File: config.mk
export PLATFORM = ihp-sg13g2
export DESIGN_NAME = id_ex_stage
export DESIGN_NICKNAME = d
export VERILOG_FILES = /design/src/rtl/id_ex_stage_pkg.sv /design/src/rtl/id_ex_stage_hazard_detect.sv /design/src/rtl/id_ex_stage.sv
export SDC_FILE = /design/constraint.sdc
export NUM_CORES = 1
export LEC_CHECK = 0
export BUFFER_PORTS_ARGS = -buffer_cell sg13g2_buf_2
export CORE_ASPECT_RATIO = 2
export CORE_MARGIN = 20
export CORE_UTILIZATION = 25
export CTS_CLUSTER_SIZE = 5
export DETAILED_ROUTE_END_ITERATION = 10
export HOLD_SLACK_MARGIN = 0.06
export PLACE_DENSITY_LB_ADDON = 0.15
export SLEW_MARGIN = 20
export SYNTH_ARGS = -nofsm -noshare
export SYNTH_HDL_FRONTEND = slang
export SYNTH_SLANG_ARGS = --single-unit
File: constraint.sdc
create_clock -name clk -period 3.7 [get_ports clk]
set_input_delay 0.37 -clock clk [delete_from_list [all_inputs] [get_ports clk]]
set_output_delay 0.37 -clock clk [all_outputs]
set_load 0.005 [all_outputs]
File: src/rtl/id_ex_stage_pkg.sv
// Control-bundle widths, bit positions and ALUControl encodings shared by decoder, ID/EX and ALU.
// Pure declarations: no latency, no flow control.
package id_ex_stage_pkg;

  localparam int WB_W = 2;
  localparam int M_W  = 2;
  localparam int EX_W = 6;

  localparam int M_MEMREAD   = 1;
  localparam int M_MEMWRITE  = 0;
  localparam int WB_REGWRITE = 1;

  typedef enum logic [3:0] {
    ALU_AND = 4'h0,
    ALU_OR  = 4'h1,
    ALU_ADD = 4'h2,
    ALU_SUB = 4'h6,
    ALU_SLT = 4'h7,
    ALU_NOR = 4'hc
  } alu_ctrl_e;

  typedef struct packed {
    logic [WB_W-1:0] wb;
    logic [M_W-1:0]  m;
    logic [EX_W-1:0] ex;
  } ctrl_t;

endpackage

File: src/rtl/id_ex_stage_hazard_detect.sv
// Load-use detector: a load in EX whose nonzero rt matches either ID source register.
// Combinational, zero latency; result feeds the stall and bubble logic.
module hazard_detect #(
  parameter int REG_AW = 5
) (
  input  logic              ex_valid,
  input  logic              ex_memread,
  input  logic [REG_AW-1:0] ex_rt,
  input  logic [REG_AW-1:0] id_rs,
  input  logic [REG_AW-1:0] id_rt,
  output logic              load_use
);

  // rt is compared even when the ID instruction does not read it; an extra stall is harmless
  assign load_use = ex_valid & ex_memread & (ex_rt != '0) &
                    ((ex_rt == id_rs) | (ex_rt == id_rt));

endmodule

File: src/rtl/id_ex_stage.sv
// ID/EX pipeline register with load-use bubble insertion and flush; one-cycle latency ID -> EX.
// hold_i freezes everything; stall_o (combinational) asks PC and IF/ID to freeze for one cycle.
module id_ex_stage
  import id_ex_stage_pkg::*;
#(
  parameter int DATA_W = 32,
  parameter int REG_AW = 5,
  parameter int CNT_W  = 16
) (
  input  logic              clk,
  input  logic              rst,
  input  logic              hold_i,
  input  logic              flush_i,
  input  logic [WB_W-1:0]   id_wb_i,
  input  logic [M_W-1:0]    id_m_i,
  input  logic [EX_W-1:0]   id_ex_i,
  input  logic [DATA_W-1:0] id_pc4_i,
  input  logic [DATA_W-1:0] id_rs_data_i,
  input  logic [DATA_W-1:0] id_rt_data_i,
  input  logic [DATA_W-1:0] id_imm_i,
  input  logic [REG_AW-1:0] id_rs_i,
  input  logic [REG_AW-1:0] id_rt_i,
  input  logic [REG_AW-1:0] id_rd_i,
  input  logic [REG_AW-1:0] id_shamt_i,
  output logic              ex_valid_o,
  output logic [WB_W-1:0]   ex_wb_o,
  output logic [M_W-1:0]    ex_m_o,
  output logic [EX_W-1:0]   ex_ex_o,
  output logic [DATA_W-1:0] ex_pc4_o,
  output logic [DATA_W-1:0] ex_rs_data_o,
  output logic [DATA_W-1:0] ex_rt_data_o,
  output logic [DATA_W-1:0] ex_imm_o,
  output logic [REG_AW-1:0] ex_rs_o,
  output logic [REG_AW-1:0] ex_rt_o,
  output logic [REG_AW-1:0] ex_rd_o,
  output logic [REG_AW-1:0] ex_shamt_o,
  output logic              stall_o,
  output logic [CNT_W-1:0]  bubble_cnt_o
);

  ctrl_t ctrl_q;
  logic  load_use;
  logic  bubble;

  hazard_detect #(.REG_AW(REG_AW)) u_hazard (
    .ex_valid   (ex_valid_o),
    .ex_memread (ctrl_q.m[M_MEMREAD]),
    .ex_rt      (ex_rt_o),
    .id_rs      (id_rs_i),
    .id_rt      (id_rt_i),
    .load_use   (load_use)
  );

  // A flush already creates the bubble, so the stall is dropped to avoid a second one
  assign stall_o = load_use & ~flush_i;
  assign bubble  = flush_i | load_use;

  assign ex_wb_o = ctrl_q.wb;
  assign ex_m_o  = ctrl_q.m;
  assign ex_ex_o = ctrl_q.ex;

  always_ff @(posedge clk or posedge rst) begin
    if (rst) begin
      ex_valid_o   <= 1'b0;
      ctrl_q       <= '0;
      ex_pc4_o     <= '0;
      ex_rs_data_o <= '0;
      ex_rt_data_o <= '0;
      ex_imm_o     <= '0;
      ex_rs_o      <= '0;
      ex_rt_o      <= '0;
      ex_rd_o      <= '0;
      ex_shamt_o   <= '0;
      bubble_cnt_o <= '0;
    end else if (!hold_i) begin
      ex_pc4_o     <= id_pc4_i;
      ex_rs_data_o <= id_rs_data_i;
      ex_rt_data_o <= id_rt_data_i;
      ex_imm_o     <= id_imm_i;
      ex_rs_o      <= id_rs_i;
      ex_rt_o      <= id_rt_i;
      ex_rd_o      <= id_rd_i;
      ex_shamt_o   <= id_shamt_i;
      if (bubble) begin
        ex_valid_o <= 1'b0;
        ctrl_q     <= '0;
        if (bubble_cnt_o != '1)
          bubble_cnt_o <= bubble_cnt_o + 1'b1;
      end else begin
        ex_valid_o <= 1'b1;
        ctrl_q     <= '{wb: id_wb_i, m: id_m_i, ex: id_ex_i};
      end
    end
  end

endmodule

Word-level counts from Yosys, hierarchy flattened
Index checks and enable logic that the tools add are counted.
Widths: inputs -> output; s select.
{"block": "word_totals", "ff_bits": 175, "output_inout_bits": 176, "wordCells": 29}
{"block": "classes", "add_sub_neg": 1, "eq_ne": 3, "mux": 2, "bitwise_logic": 8, "reduce_logical": 2}
{"op": "$add 16x1->16 const B", "n": 1}
{"op": "$ne 16x16->1 const B", "n": 1}
{"op": "$eq 5x5->1", "n": 2}
{"op": "$mux 10", "n": 1}
{"op": "$reduce_bool 5->1", "n": 1}
{"op": "$and 1x1->1", "n": 4}
{"op": "$reduce_and 3->1", "n": 1}
{"op": "$not 1->1", "n": 2}
{"op": "$or 1x1->1", "n": 2}
{"op": "$mux 1", "n": 1}

Logic depth before layout (Yosys ltp)
Gate-level depths: netlist of run 1.
{"block": "logic_depth", "ltp_word": 5, "ltp_mapped": 8, "depth_no_buf": 6}

Modules after synthesis
A second synthesis of run 1 with hierarchy kept.
{"block": "unflattened", "cells_unflattened": 448, "hier_area_um2": 12531.7}
{"mod": "id_ex_stage", "instances": 1, "cells_per_inst": 430, "area_per_inst_um2": 12297.6}
{"mod": "hazard_detect", "instances": 1, "cells_per_inst": 18, "area_per_inst_um2": 234.1}

Least setup slack after synthesis of run 1
Ideal clock, no wire load.
{"block": "synth_path", "kind": "input to register", "start": "input id_rt_i[4]", "end": "register bubble_cnt_o[12]", "arrival_ns": 1.159, "t_required_ns": 3.577, "slack_ns": 2.418, "path_stages": 8, "path_buffers": 2, "cell_sequence": "xor2_1 -> nor3_1 -> a22oi_1 -> o21ai_1 -> buf_8 -> buf_8 -> nand3b_1 -> xnor2_1"}
{"block": "synth_via", "elab_chain_cells": 5}
{"element": "from (decl)", "line": "id_ex_stage.sv:22", "rtl": "input logic [REG_AW-1:0] id_rt_i,"}
{"element": "$eq 5x5->1", "line": "id_ex_stage_hazard_detect.sv:16", "rtl": "((ex_rt == id_rs) | (ex_rt == id_rt));"}
{"element": "$or 1x1->1", "line": "id_ex_stage_hazard_detect.sv:16"}
{"element": "$and 1x1->1", "line": "id_ex_stage_hazard_detect.sv:15", "rtl": "assign load_use = ex_valid & ex_memread & (ex_rt != '0) &"}
{"element": "$or 1x1->1", "line": "id_ex_stage.sv:56", "rtl": "assign bubble = flush_i | load_use;"}
{"element": "$reduce_and 3->1 (no source line)"}
{"element": "to (signal assigned)", "line": "id_ex_stage.sv:88", "rtl": "bubble_cnt_o <= bubble_cnt_o + 1'b1;"}
{"element": "to (decl)", "line": "id_ex_stage.sv:38", "rtl": "output logic [CNT_W-1:0] bubble_cnt_o"}
No other way between the ends.
A chain may end at the register's enable or synchronous reset.

Worst setup path in the final report of run 1
{"block": "layout_path", "start": "register ex_rt_o[0]", "end": "register bubble_cnt_o[6]"}
{"block": "layout_via", "elab_chain_cells": 5, "elab_cells_between_ends": 8, "classes_between": "eq/ne: 2; bitwise: 4; reduce/logical: 2"}
{"element": "from (decl)", "line": "id_ex_stage.sv:34", "rtl": "output logic [REG_AW-1:0] ex_rt_o,"}
{"element": "from (signal assigned)", "line": "id_ex_stage.sv:81", "rtl": "ex_rt_o <= id_rt_i;"}
{"element": "$eq 5x5->1 or $reduce_bool 5->1 (tied branches)", "line": "id_ex_stage_hazard_detect.sv:16, id_ex_stage_hazard_detect.sv:15"}
{"element": "$or 1x1->1 or $and 1x1->1 (tied branches)", "line": "id_ex_stage_hazard_detect.sv:16, id_ex_stage_hazard_detect.sv:15"}
{"element": "$and 1x1->1 (*)", "line": "id_ex_stage_hazard_detect.sv:15"}
{"element": "$or 1x1->1 (*)", "line": "id_ex_stage.sv:56"}
{"element": "$reduce_and 3->1 (no source line) (*)"}
Mark *: on every way between the ends. The rest lies on a longest branch, timed or not.

==> results of run 1 <==
==> logic make-up after synthesis <==
family / after synthesis / synth area share (%)
DFF: 175 / 68.3
xor gates and xnor gates: 23 / 2.66
buffers and inverters: 28 / 1.83
muxes: 150 / 21.7
AOI/OAI and AO/OA: 16 / 1.17
and+or+nand+nor: 63 / 4.41
==> layout by cell type (no fill, tap or decap), drive strengths merged <==
cell type	n
and4	1
or4	1
mux2	150
nand4	6
nand2b	2
a22oi	1
o21ai	13
inv	20
nand2	28
or2	1
nor2b	1
a21oi	2
nand3	9
xor2	10
nor2	4
nand3b	1
buf	445
xnor2	13
dfrbpq	175
and2	2
nor3	7
==> final cells by class <==
class | instances | area, um^2
Clock inverter | 15 | 81.6
Sequential cell | 175 | 8570
Clock buffer | 49 | 2220
Fill cell | 3104 | 31400
Timing Repair Buffer | 396 | 3490
Inverter | 5 | 27.2
Multi-Input combinational cell | 252 | 3760
==> power by group through the flow <==
stage	logic, mW	clock network, mW	registers, mW
global route	0.487	2.78	2.85
detailed placement	0.455	0	2.85
CTS	0.456	2.70	2.84
finish	0.443	2.66	2.83
floorplan	0.179	0	2.86
global placement	0.459	0	2.85
==> routing by layer <==
layer	global-route usage (%)	vias up	part of all wire (%)	wire length (um)
Metal1	-	2599	-	-
Metal2	13.7	2144	49	15800
Metal3	10.6	16	50	16100
Metal4	0	0	0.16	51
Metal5	0	-	0	0
==> worst max path at each step <==
stage,startpoint,end,slack (ns),cells after the start
floorplan,rst,bubble_cnt_o[0],0.15,1
CTS,ex_rt_o[4],bubble_cnt_o[6],1.93,8
finish,ex_rt_o[0],bubble_cnt_o[6],1.89,8
global placement,id_rt_i[4],bubble_cnt_o[8],1.74,9
detailed placement,id_rt_i[4],bubble_cnt_o[6],1.73,9
global route,ex_rt_o[4],bubble_cnt_o[6],1.73,8
==> tightest hold or removal path, delay by kind of cell <==
| kind | cells | cell delay [ns] |
|---|---|---|
| simple gates | 1 | 0.04 |
| compound gates | 1 | 0.05 |
| buf+inv | 1 | 0.06 |
==> sequential cells by signal, indices dropped and copies added (netlist names) <==
signal        count
bubble_cnt_o     16
ex_ex_o           6
ex_imm_o         32
ex_m_o            2
ex_pc4_o         32
ex_rd_o           5
ex_rs_data_o     32
ex_rs_o           5
ex_rt_data_o     32
ex_rt_o           5
ex_shamt_o        5
ex_valid_o        1
ex_wb_o           2
==> per-stage QoR <==
step / total power, mW / hold WS [ns] / worst slack (ns) / std cells
4_1_cts: 5.99 / 0.202 / 1.93 / 892
6_report: 5.94 / 0.254 / 1.89 / 892
3_5_place_dp: 3.31 / 0.282 / 1.73 / 828
2_1_floorplan: 3.04 / 0.274 / 0.149 / 455
5_1_grt: 6.12 / 0.200 / 1.73 / 892
3_3_place_gp: 3.31 / 0.283 / 1.74 / 828
==> impl_metrics.csv, run 1 <==
group,metric,value,unit
status,status,"finished with violations",
status,violations,"max-fanout violations",
min_path,hp-class,"primary input to register",
sta,rsz0062_at_grt,"no",
clock_tree,cts_resized,0,
synthesis,synth_most_common_cell,"dfrbpq_1",
critical_path,r2r_end,"bubble_cnt_o[6]",
synthesis,synth_top_area_cell,"dfrbpq_1",
global_routing,grt_usage,6.01,%
synthesis,syn_area,12600,um^2
critical_path,worst-path-buf-inv,2,
sta,finalSetupViolCount,0,
clock_tree,cts_buffers,49,
clock_tree,cts_hold_buf,0,
synthesis,synth-warning-count,1,
clock_tree,cts_max_level,5,
placement,place_congestion,0.594,
sta,fin_crit,1.81,ns
floorplan,dieArea,70900,um^2
sta,skew,0.00482,ns
global_routing,overflow,0,
layout,drive_gt1_share,43.7,%
power_and_ir_drop,pwr-share-seq,47.7,%
critical_path,path_delay_family,"compound AO/OA/AOI/OAI gates",
layout,syn_to_final_growth,44.5,%
global_routing,grt_pass1_vias,5596,
sta,totalNegativeSetupSlack,0,ns
critical_path,worstPathRequired,3.87,ns
route,avgViaCountPerCell,5.34,
min_path,holdPathEnd,"ex_ex_o[5]",
critical_path,ff2ff_path_depth,8,
synthesis,ys_ff_latch,175,
global_routing,grt_first_pass_wirelength,45700,um
critical_path,cpPeakStageDelay,0.33,ns
clock_tree,postCtsSetupBuffers,0,
floorplan,fp.dieH,357,um
critical_path,crit_path_start_kind,"register",
synthesis,synth_nets,617,
sta,drv_slew,0,
layout,num_antenna_cells,0,
min_path,hold_path_depth,3,
clock_tree,path_clk_slew,0.02,ns
synthesis,synth_top_flop_cell,"dfrbpq_1",
power_and_ir_drop,share_comb_of_total_power,7.5,%
route,drcViolationCount,0,
global_routing,antenna_found_initial,0,
sta,relSlewSlack,85.7,%
critical_path,cp.arrival,1.98,ns
clock_tree,clock_tree.root_cell,"buf_16",
critical_path,crit_chain,"xor2_1 -> nor2_1 -> a22oi_1 -> o21ai_1 -> buf_1 -> buf_1 -> nand4_1 -> xnor2_1",
synthesis,synth.area.top_cells,"dfrbpq_1 68%, mux2_1 22%, nand2_1 1.6%",
clock_tree,cts.sinks,175,
critical_path,crit_path_frequent_cell,"buf_1",
power_and_ir_drop,switching_share,16.7,%
synthesis,synth_common_cells,"175 x dfrbpq_1, 150 x mux2_1, 28 x nand2_1",
floorplan,initial_core_util,25.3,%
critical_path,worst_setup_path_end_kind,"register",
power_and_ir_drop,p_leak,2110,nW
floorplan,ios,338,
power_and_ir_drop,netSwitchingPower,991,uW
synthesis,syn_inst,455,
critical_path,rrSetupSlack,1.89,ns
clock_tree,cts_buffer_depth,3,
placement,io_buffer_count,337,
route,dr.first_iter.drc_count,140,
route,vias,4759,
route,dr.pass1.iters,4,
layout,stdcell_area,18100,um^2
floorplan,num_tap_cells,0,
sta,drv_fanout,1,
route,wl_per_cell,35.8,um
clock_tree,clock_latency,0.29,ns
route,routed_wl,32000,um
global_routing,grt_max_degree,17,
power_and_ir_drop,peakVddDrop,2.70,mV
power_and_ir_drop,p_per_area,327,nW/um^2
synthesis,synth_top_area_share,68.3,%
critical_path,crit_type,"register to register",
synthesis,syn-mean-instance-area,27.6,um^2
layout,utilization,36.6,%
sta,post-route-period-util,48.8,%
critical_path,slowest_stage,"o21ai_1",
power_and_ir_drop,power_frac_clock,44.8,%
sta,worst_slew_pin_slew,0.358,ns
route,ant_nets,0,
critical_path,path_max_fanout,8,
floorplan,die_w,198,um
layout,nets,1041,
min_path,min_from,"id_ex_i[5]",
sta,fmax,554,MHz
critical_path,regToRegStartpoint,"ex_rt_o[0]",
floorplan,core-area,49500,um^2
clock_tree,cts_tree,"done",
placement,dpl.hpwl,26200,um
sta,final_hold_viol_count,0,
flow_run,drv_cap,0,
placement,placed_area,15800,um^2
power_and_ir_drop,p_int,4.95,mW
synthesis,ys_types,24,
floorplan,num_rows,83,
synthesis,ys_seq_area_share,68.3,%
Power figures use the tool's default switching activity.
==> inputs of run 2 (changes only) <==
==> constraint.sdc (replaced) <==
create_clock -name clk -period 1.7 [get_ports clk]
set_input_delay 0.17 -clock clk [delete_from_list [all_inputs] [get_ports clk]]
set_output_delay 0.17 -clock clk [all_outputs]
set_load 0.005 [all_outputs]
==> run 2 against run 1 <==
The run still ends with max-fanout violations unresolved. Non-clock buffer count is 163 higher. Final area up 15%. Global-route usage rose by 0.38 points. Clock power grew 120%. Largest power group unchanged. Sequential share of layout area fell by 6.1 points. Clock-buffer cell count did not move. Critical endpoint is now bubble_cnt_o[14]. First-iteration DRC count rose by 3.6%. Largest cell class unchanged. Sequential cell count unchanged. Hold slack worse by 0.16 ns.
==> impl_metrics.csv, run 2 (synthesized netlist as in run 1, its figures left out) <==
group,metric,value,unit
power_and_ir_drop,peakVddDrop,9.46,mV
sta,final_hold_viol_count,0,
power_and_ir_drop,p_per_area,633,nW/um^2
global_routing,grt_usage,6.39,%
power_and_ir_drop,share_comb_of_total_power,9.3,%
power_and_ir_drop,p_leak,2010,nW
sta,relSlewSlack,90.2,%
critical_path,worstPathRequired,1.87,ns
sta,skew,0.00279,ns
floorplan,ios,338,
clock_tree,path_clk_slew,0.02,ns
clock_tree,cts_tree,"done",
layout,layout_commonest_cell,"buf_2",
global_routing,antenna_found_initial,0,
route,dr.pass1.iters,4,
clock_tree,clock_latency,0.29,ns
flow_run,drv_cap,0,
route,vias,5387,
global_routing,grt_max_degree,17,
clock_tree,cts_max_level,5,
sta,post-route-period-util,88.2,%
route,avgViaCountPerCell,5.11,
layout,final_cell_mix,"347 x buf_2, 175 x dfrbpq_1, 155 x dlygate4sd3_1, 150 x mux2_1, 52 x buf_1",
sta,drv_slew,0,
power_and_ir_drop,p_int,11.0,mW
layout,drive_gt1_share,38.3,%
floorplan,fp.dieH,357,um
sta,fin_crit,1.50,ns
min_path,hp-class,"primary input to register",
floorplan,num_tap_cells,0,
floorplan,die_w,198,um
route,drcViolationCount,0,
sta,fmax,667,MHz
floorplan,core-area,49500,um^2
layout,fillers,2876,
critical_path,path_max_fanout,8,
layout,multi_input_area,3760,um^2
power_and_ir_drop,power_frac_clock,44.0,%
route,wl_per_cell,32.7,um
clock_tree,cts.sinks,175,
clock_tree,cts_resized,0,
global_routing,grt_pass1_vias,6158,
critical_path,worst_setup_path_end_kind,"register",
power_and_ir_drop,switching_share,16.8,%
status,status,"finished with violations",
placement,dpl.hpwl,26600,um
clock_tree,cts_buffers,49,
sta,worst_slew_pin_slew,0.246,ns
clock_tree,cts_buffer_depth,3,
placement,place_congestion,0.582,
layout,num_antenna_cells,0,
global_routing,overflow,0,
clock_tree,cts_hold_buf,153,
power_and_ir_drop,netSwitchingPower,2.22,mW
sta,rsz0062_at_grt,"no",
layout,utilization,42.0,%
route,routed_wl,34500,um
layout,syn_to_final_growth,65.8,%
sta,totalNegativeSetupSlack,0,ns
critical_path,crit_type,"primary input to register",
clock_tree,clock_tree.root_cell,"buf_16",
layout,nets,1204,
status,violations,"max-fanout violations",
global_routing,grt_first_pass_wirelength,48800,um
layout,ff_latch_area,8570,um^2
floorplan,num_rows,83,
sta,finalSetupViolCount,0,
critical_path,crit_path_start_kind,"primary input",
floorplan,initial_core_util,25.3,%
power_and_ir_drop,pwr-share-seq,46.7,%
clock_tree,postCtsSetupBuffers,0,
route,dr.first_iter.drc_count,145,
critical_path,cp.arrival,1.67,ns
sta,drv_fanout,1,
floorplan,dieArea,70900,um^2
placement,io_buffer_count,337,
route,ant_nets,0,
-- run 2: metal layers --
metal   track usage [%]  vias up  routed length (um)
Metal5                0        -                   0
Metal4                0        0                  73
Metal3             10.8       12               16900
Metal2             15.2     2443               17500
Metal1                -     2932                   -
-- run 2: layout make-up --
| cell class | count | share of cell area, % |
|---|---|---|
| clock inverters | 15 | 0.392 |
| inverters | 5 | 0.157 |
| flip-flops and latches | 175 | 41.2 |
| repair buffers | 559 | 29.6 |
| multi-input cells | 252 | 18.0 |
| clock buffers | 49 | 10.7 |
-- run 2: power groups by stage --
stage | clock network (mW) | registers (mW) | logic [mW]
6_report | 5.81 | 6.16 | 1.22
5_1_grt | 6.08 | 6.20 | 1.34
4_1_cts | 5.89 | 6.17 | 1.25
3_5_place_dp | 0 | 6.20 | 1.02
3_3_place_gp | 0 | 6.19 | 1.04
2_1_floorplan | 0 | 6.18 | 0.391
-- run 2: per-stage QoR --
stage | setup WS, ns | hold slack, ns | area [um^2] | instances | power (mW)
floorplan | 0.556 | 0.274 | 12600 | 455 | 6.57
global placement | 0.279 | 0.277 | 16000 | 836 | 7.23
detailed placement | 0.278 | 0.284 | 16000 | 836 | 7.22
CTS | 0.229 | 0.0607 | 20800 | 1053 | 13.3
global route | 0.139 | 0.0688 | 20800 | 1055 | 13.6
finish | 0.201 | 0.0947 | 20800 | 1055 | 13.2
-- run 2: path summary, 6_finish.rpt --
kind                            startpoint          endpoint  slack [ns]  cells after the start
worst max-delay path            id_rs_i[2]  bubble_cnt_o[14]        0.20                     10
max in group asynchronous              rst  ex_rt_data_o[23]        1.04                      5
worst min register to register  ex_wb_o[1]        ex_wb_o[1]        0.29                      2
worst min-delay path            id_rs_i[3]        ex_rs_o[3]        0.09                      2
min in group asynchronous              rst      ex_pc4_o[14]        0.26                      3
worst max register to register  ex_rt_o[4]  bubble_cnt_o[14]        0.27                      8
-- run 2: worst max-delay path: stages --
cell	delay [ns]
dlygate4sd3_1	0.36
buf_2	0.09
xor2_1	0.10
nor3_2	0.12
a22oi_1	0.11
o21ai_1	0.15
buf_8	0.11
buf_1	0.18
nand3_1	0.14
mux2_1	0.16
==> inputs of run 3 (changes only) <==
--- a/config.mk
+++ b/config.mk
@@ -5,13 +5,13 @@
 export SDC_FILE = /design/constraint.sdc
 export NUM_CORES = 1
 export LEC_CHECK = 0
-export BUFFER_PORTS_ARGS = -buffer_cell sg13g2_buf_2
 export CORE_ASPECT_RATIO = 2
 export CORE_MARGIN = 20
 export CORE_UTILIZATION = 25
 export CTS_CLUSTER_SIZE = 5
 export DETAILED_ROUTE_END_ITERATION = 10
-export HOLD_SLACK_MARGIN = 0.06
+export DONT_BUFFER_PORTS = 1
+export HOLD_SLACK_MARGIN = 0.12
 export PLACE_DENSITY_LB_ADDON = 0.15
 export SLEW_MARGIN = 20
 export SYNTH_ARGS = -nofsm -noshare
==> run 3 against run 2 <==
The run still ends with max-fanout violations unresolved. Non-clock buffer count fell by 313. Hold slack got worse by 0.023 ns. Final cell count shrank 30%. Sequential power increased by 2%. Routed wire length shrank 8.0%. Sequential share of layout area is 5.5 points higher. Register-to-register slack worse by 0.11 ns. Global-route usage shrank 0.80 points. First-iteration DRC count rose by 17%. Fmax is 3.0% lower.
==> impl_metrics.csv, run 3 (synthesized netlist as in run 1, its figures left out) <==
group,metric,value,unit
placement,io_buffer_count,0,
critical_path,crit_type,"register to register",
clock_tree,clock_latency,0.29,ns
critical_path,ff2ff_path_depth,8,
sta,rsz0062_at_grt,"no",
route,avgViaCountPerCell,6.09,
status,violations,"max-fanout violations",
sta,post-route-period-util,90.9,%
placement,place_ws,0.287,ns
global_routing,grt_max_degree,166,
route,vias,4519,
clock_tree,path_clk_slew,0.02,ns
floorplan,dieArea,70900,um^2
layout,fillers,2841,
sta,relSlewSlack,85.0,%
critical_path,crit_path_start_kind,"register",
clock_tree,cts_tree,"done",
critical_path,rrSetupSlack,0.16,ns
global_routing,antenna_found_initial,0,
layout,layout_commonest_cell,"dlygate4sd3_1",
route,wl_per_cell,42.8,um
flow_run,drv_cap,0,
clock_tree,cts_buffer_depth,3,
critical_path,worstPathRequired,1.87,ns
clock_tree,postCtsSetupBuffers,0,
route,drcViolationCount,0,
floorplan,ios,338,
route,routed_wl,31700,um
sta,drv_slew,0,
power_and_ir_drop,p_leak,2160,nW
layout,nets,891,
placement,place_congestion,0.586,
global_routing,grt_pass1_vias,4594,
sta,finalSetupViolCount,0,
clock_tree,cts_max_level,5,
power_and_ir_drop,p_per_area,700,nW/um^2
floorplan,num_rows,83,
route,ant_nets,0,
clock_tree,cts.sinks,175,
critical_path,path_max_fanout,8,
sta,drv_fanout,2,
min_path,hp-class,"primary input to register",
sta,totalNegativeSetupSlack,0,ns
min_path,hold_path_depth,2,
layout,final_cell_mix,"210 x dlygate4sd3_1, 172 x dfrbpq_1, 150 x mux2_1, 49 x buf_16, 29 x buf_1",
layout,drive_gt1_share,8.36,%
clock_tree,clock_tree.root_cell,"buf_16",
status,status,"finished with violations",
sta,fmax,647,MHz
floorplan,die_w,198,um
floorplan,fp.dieH,357,um
power_and_ir_drop,peakVddDrop,8.68,mV
layout,syn_to_final_growth,46.4,%
global_routing,overflow,0,
route,dr.pass1.iters,4,
floorplan,num_tap_cells,0,
floorplan,initial_core_util,25.3,%
route,dr.first_iter.drc_count,170,
global_routing,grt_usage,5.59,%
sta,skew,0.00600,ns
sta,fin_crit,1.54,ns
global_routing,grt_first_pass_wirelength,41900,um
floorplan,core-area,49500,um^2
layout,num_antenna_cells,0,
clock_tree,cts_buffers,49,
critical_path,worst_setup_path_end_kind,"register",
sta,worst_slew_pin_slew,0.376,ns
critical_path,cp.arrival,1.71,ns
sta,setup_ws,0.155,ns
sta,final_hold_viol_count,0,
placement,dpl.hpwl,22200,um
==> run 3: cell count changes in the layout (fill, tap and decap cells not counted) <==
cell | before | now
dfrbpq_2 | 0 | 3
buf_8 | 3 | 0
dlygate4sd3_1 | 155 | 210
buf_1 | 52 | 29
buf_2 | 347 | 5
dfrbpq_1 | 175 | 172
==> run 3: critical path: stages, from the launching register on <==
cell,delay (ns)
dfrbpq_1,0.24
xor2_1,0.13
nor2_1,0.08
a22oi_1,0.11
o21ai_1,0.10
buf_2,0.13
buf_2,0.15
o21ai_1,0.09
dlygate4sd3_1,0.39
==> run 3: final timing paths <==
kind | startpoint | endpoint
max | ex_rt_o[0] | ex_ex_o[0]
max in group asynchronous | rst | ex_rt_data_o[29]
min | hold_i | ex_ex_o[5]
max reg2reg | ex_rt_o[0] | ex_ex_o[0]
min in group asynchronous | rst | ex_imm_o[1]
min reg2reg | bubble_cnt_o[12] | bubble_cnt_o[12]
==> run 3: what timing repair did <==
action,4_1_cts,5_1_grt
hold buffers,107,103
endpoints found under the hold margin,160,110
resized for setup,0,4
endpoints found under the setup margin,0,4
==> run 3: routing by layer <==
layer,share of wire [%],routed length (um),global-route usage [%]
Metal5,0,0,0
Metal2,49,15400,12.6
Metal3,51,16200,9.97
Metal4,0.30,96,0
==> run 3: cell type report <==
| class | count | area (um^2) | share of cell area (%) |
|---|---|---|---|
| multi-input combinational | 252 | 3760 | 20.4 |
| sequential | 175 | 8580 | 46.7 |
| inverter | 5 | 32.7 | 0.178 |
| clock buffer | 49 | 2220 | 12.1 |
| clock inverter | 15 | 81.6 | 0.444 |
| timing repair buffer | 246 | 3710 | 20.2 |
==> run 3: metrics by stage <==
step | util [%] | power [mW] | hold WS, ns | instances | cell area, um^2
4_1_cts | 33.7 | 12.8 | -0.0269 | 639 | 16700
6_report | 37.1 | 12.9 | 0.0717 | 742 | 18400
5_1_grt | 37.1 | 13.3 | 0.191 | 742 | 18400
3_3_place_gp | 25.5 | 6.75 | 0.284 | 468 | 12600
2_1_floorplan | - | 6.57 | 0.274 | 455 | 12600
3_5_place_dp | 25.5 | 6.75 | 0.285 | 468 | 12600
==> run 3: where the power goes <==
group          total [mW]  switching, mW  internal, mW
clock                5.80           1.60          4.20
combinational       0.786          0.204         0.583
sequential           6.28          0.281          6.00
total                12.9           2.09          10.8
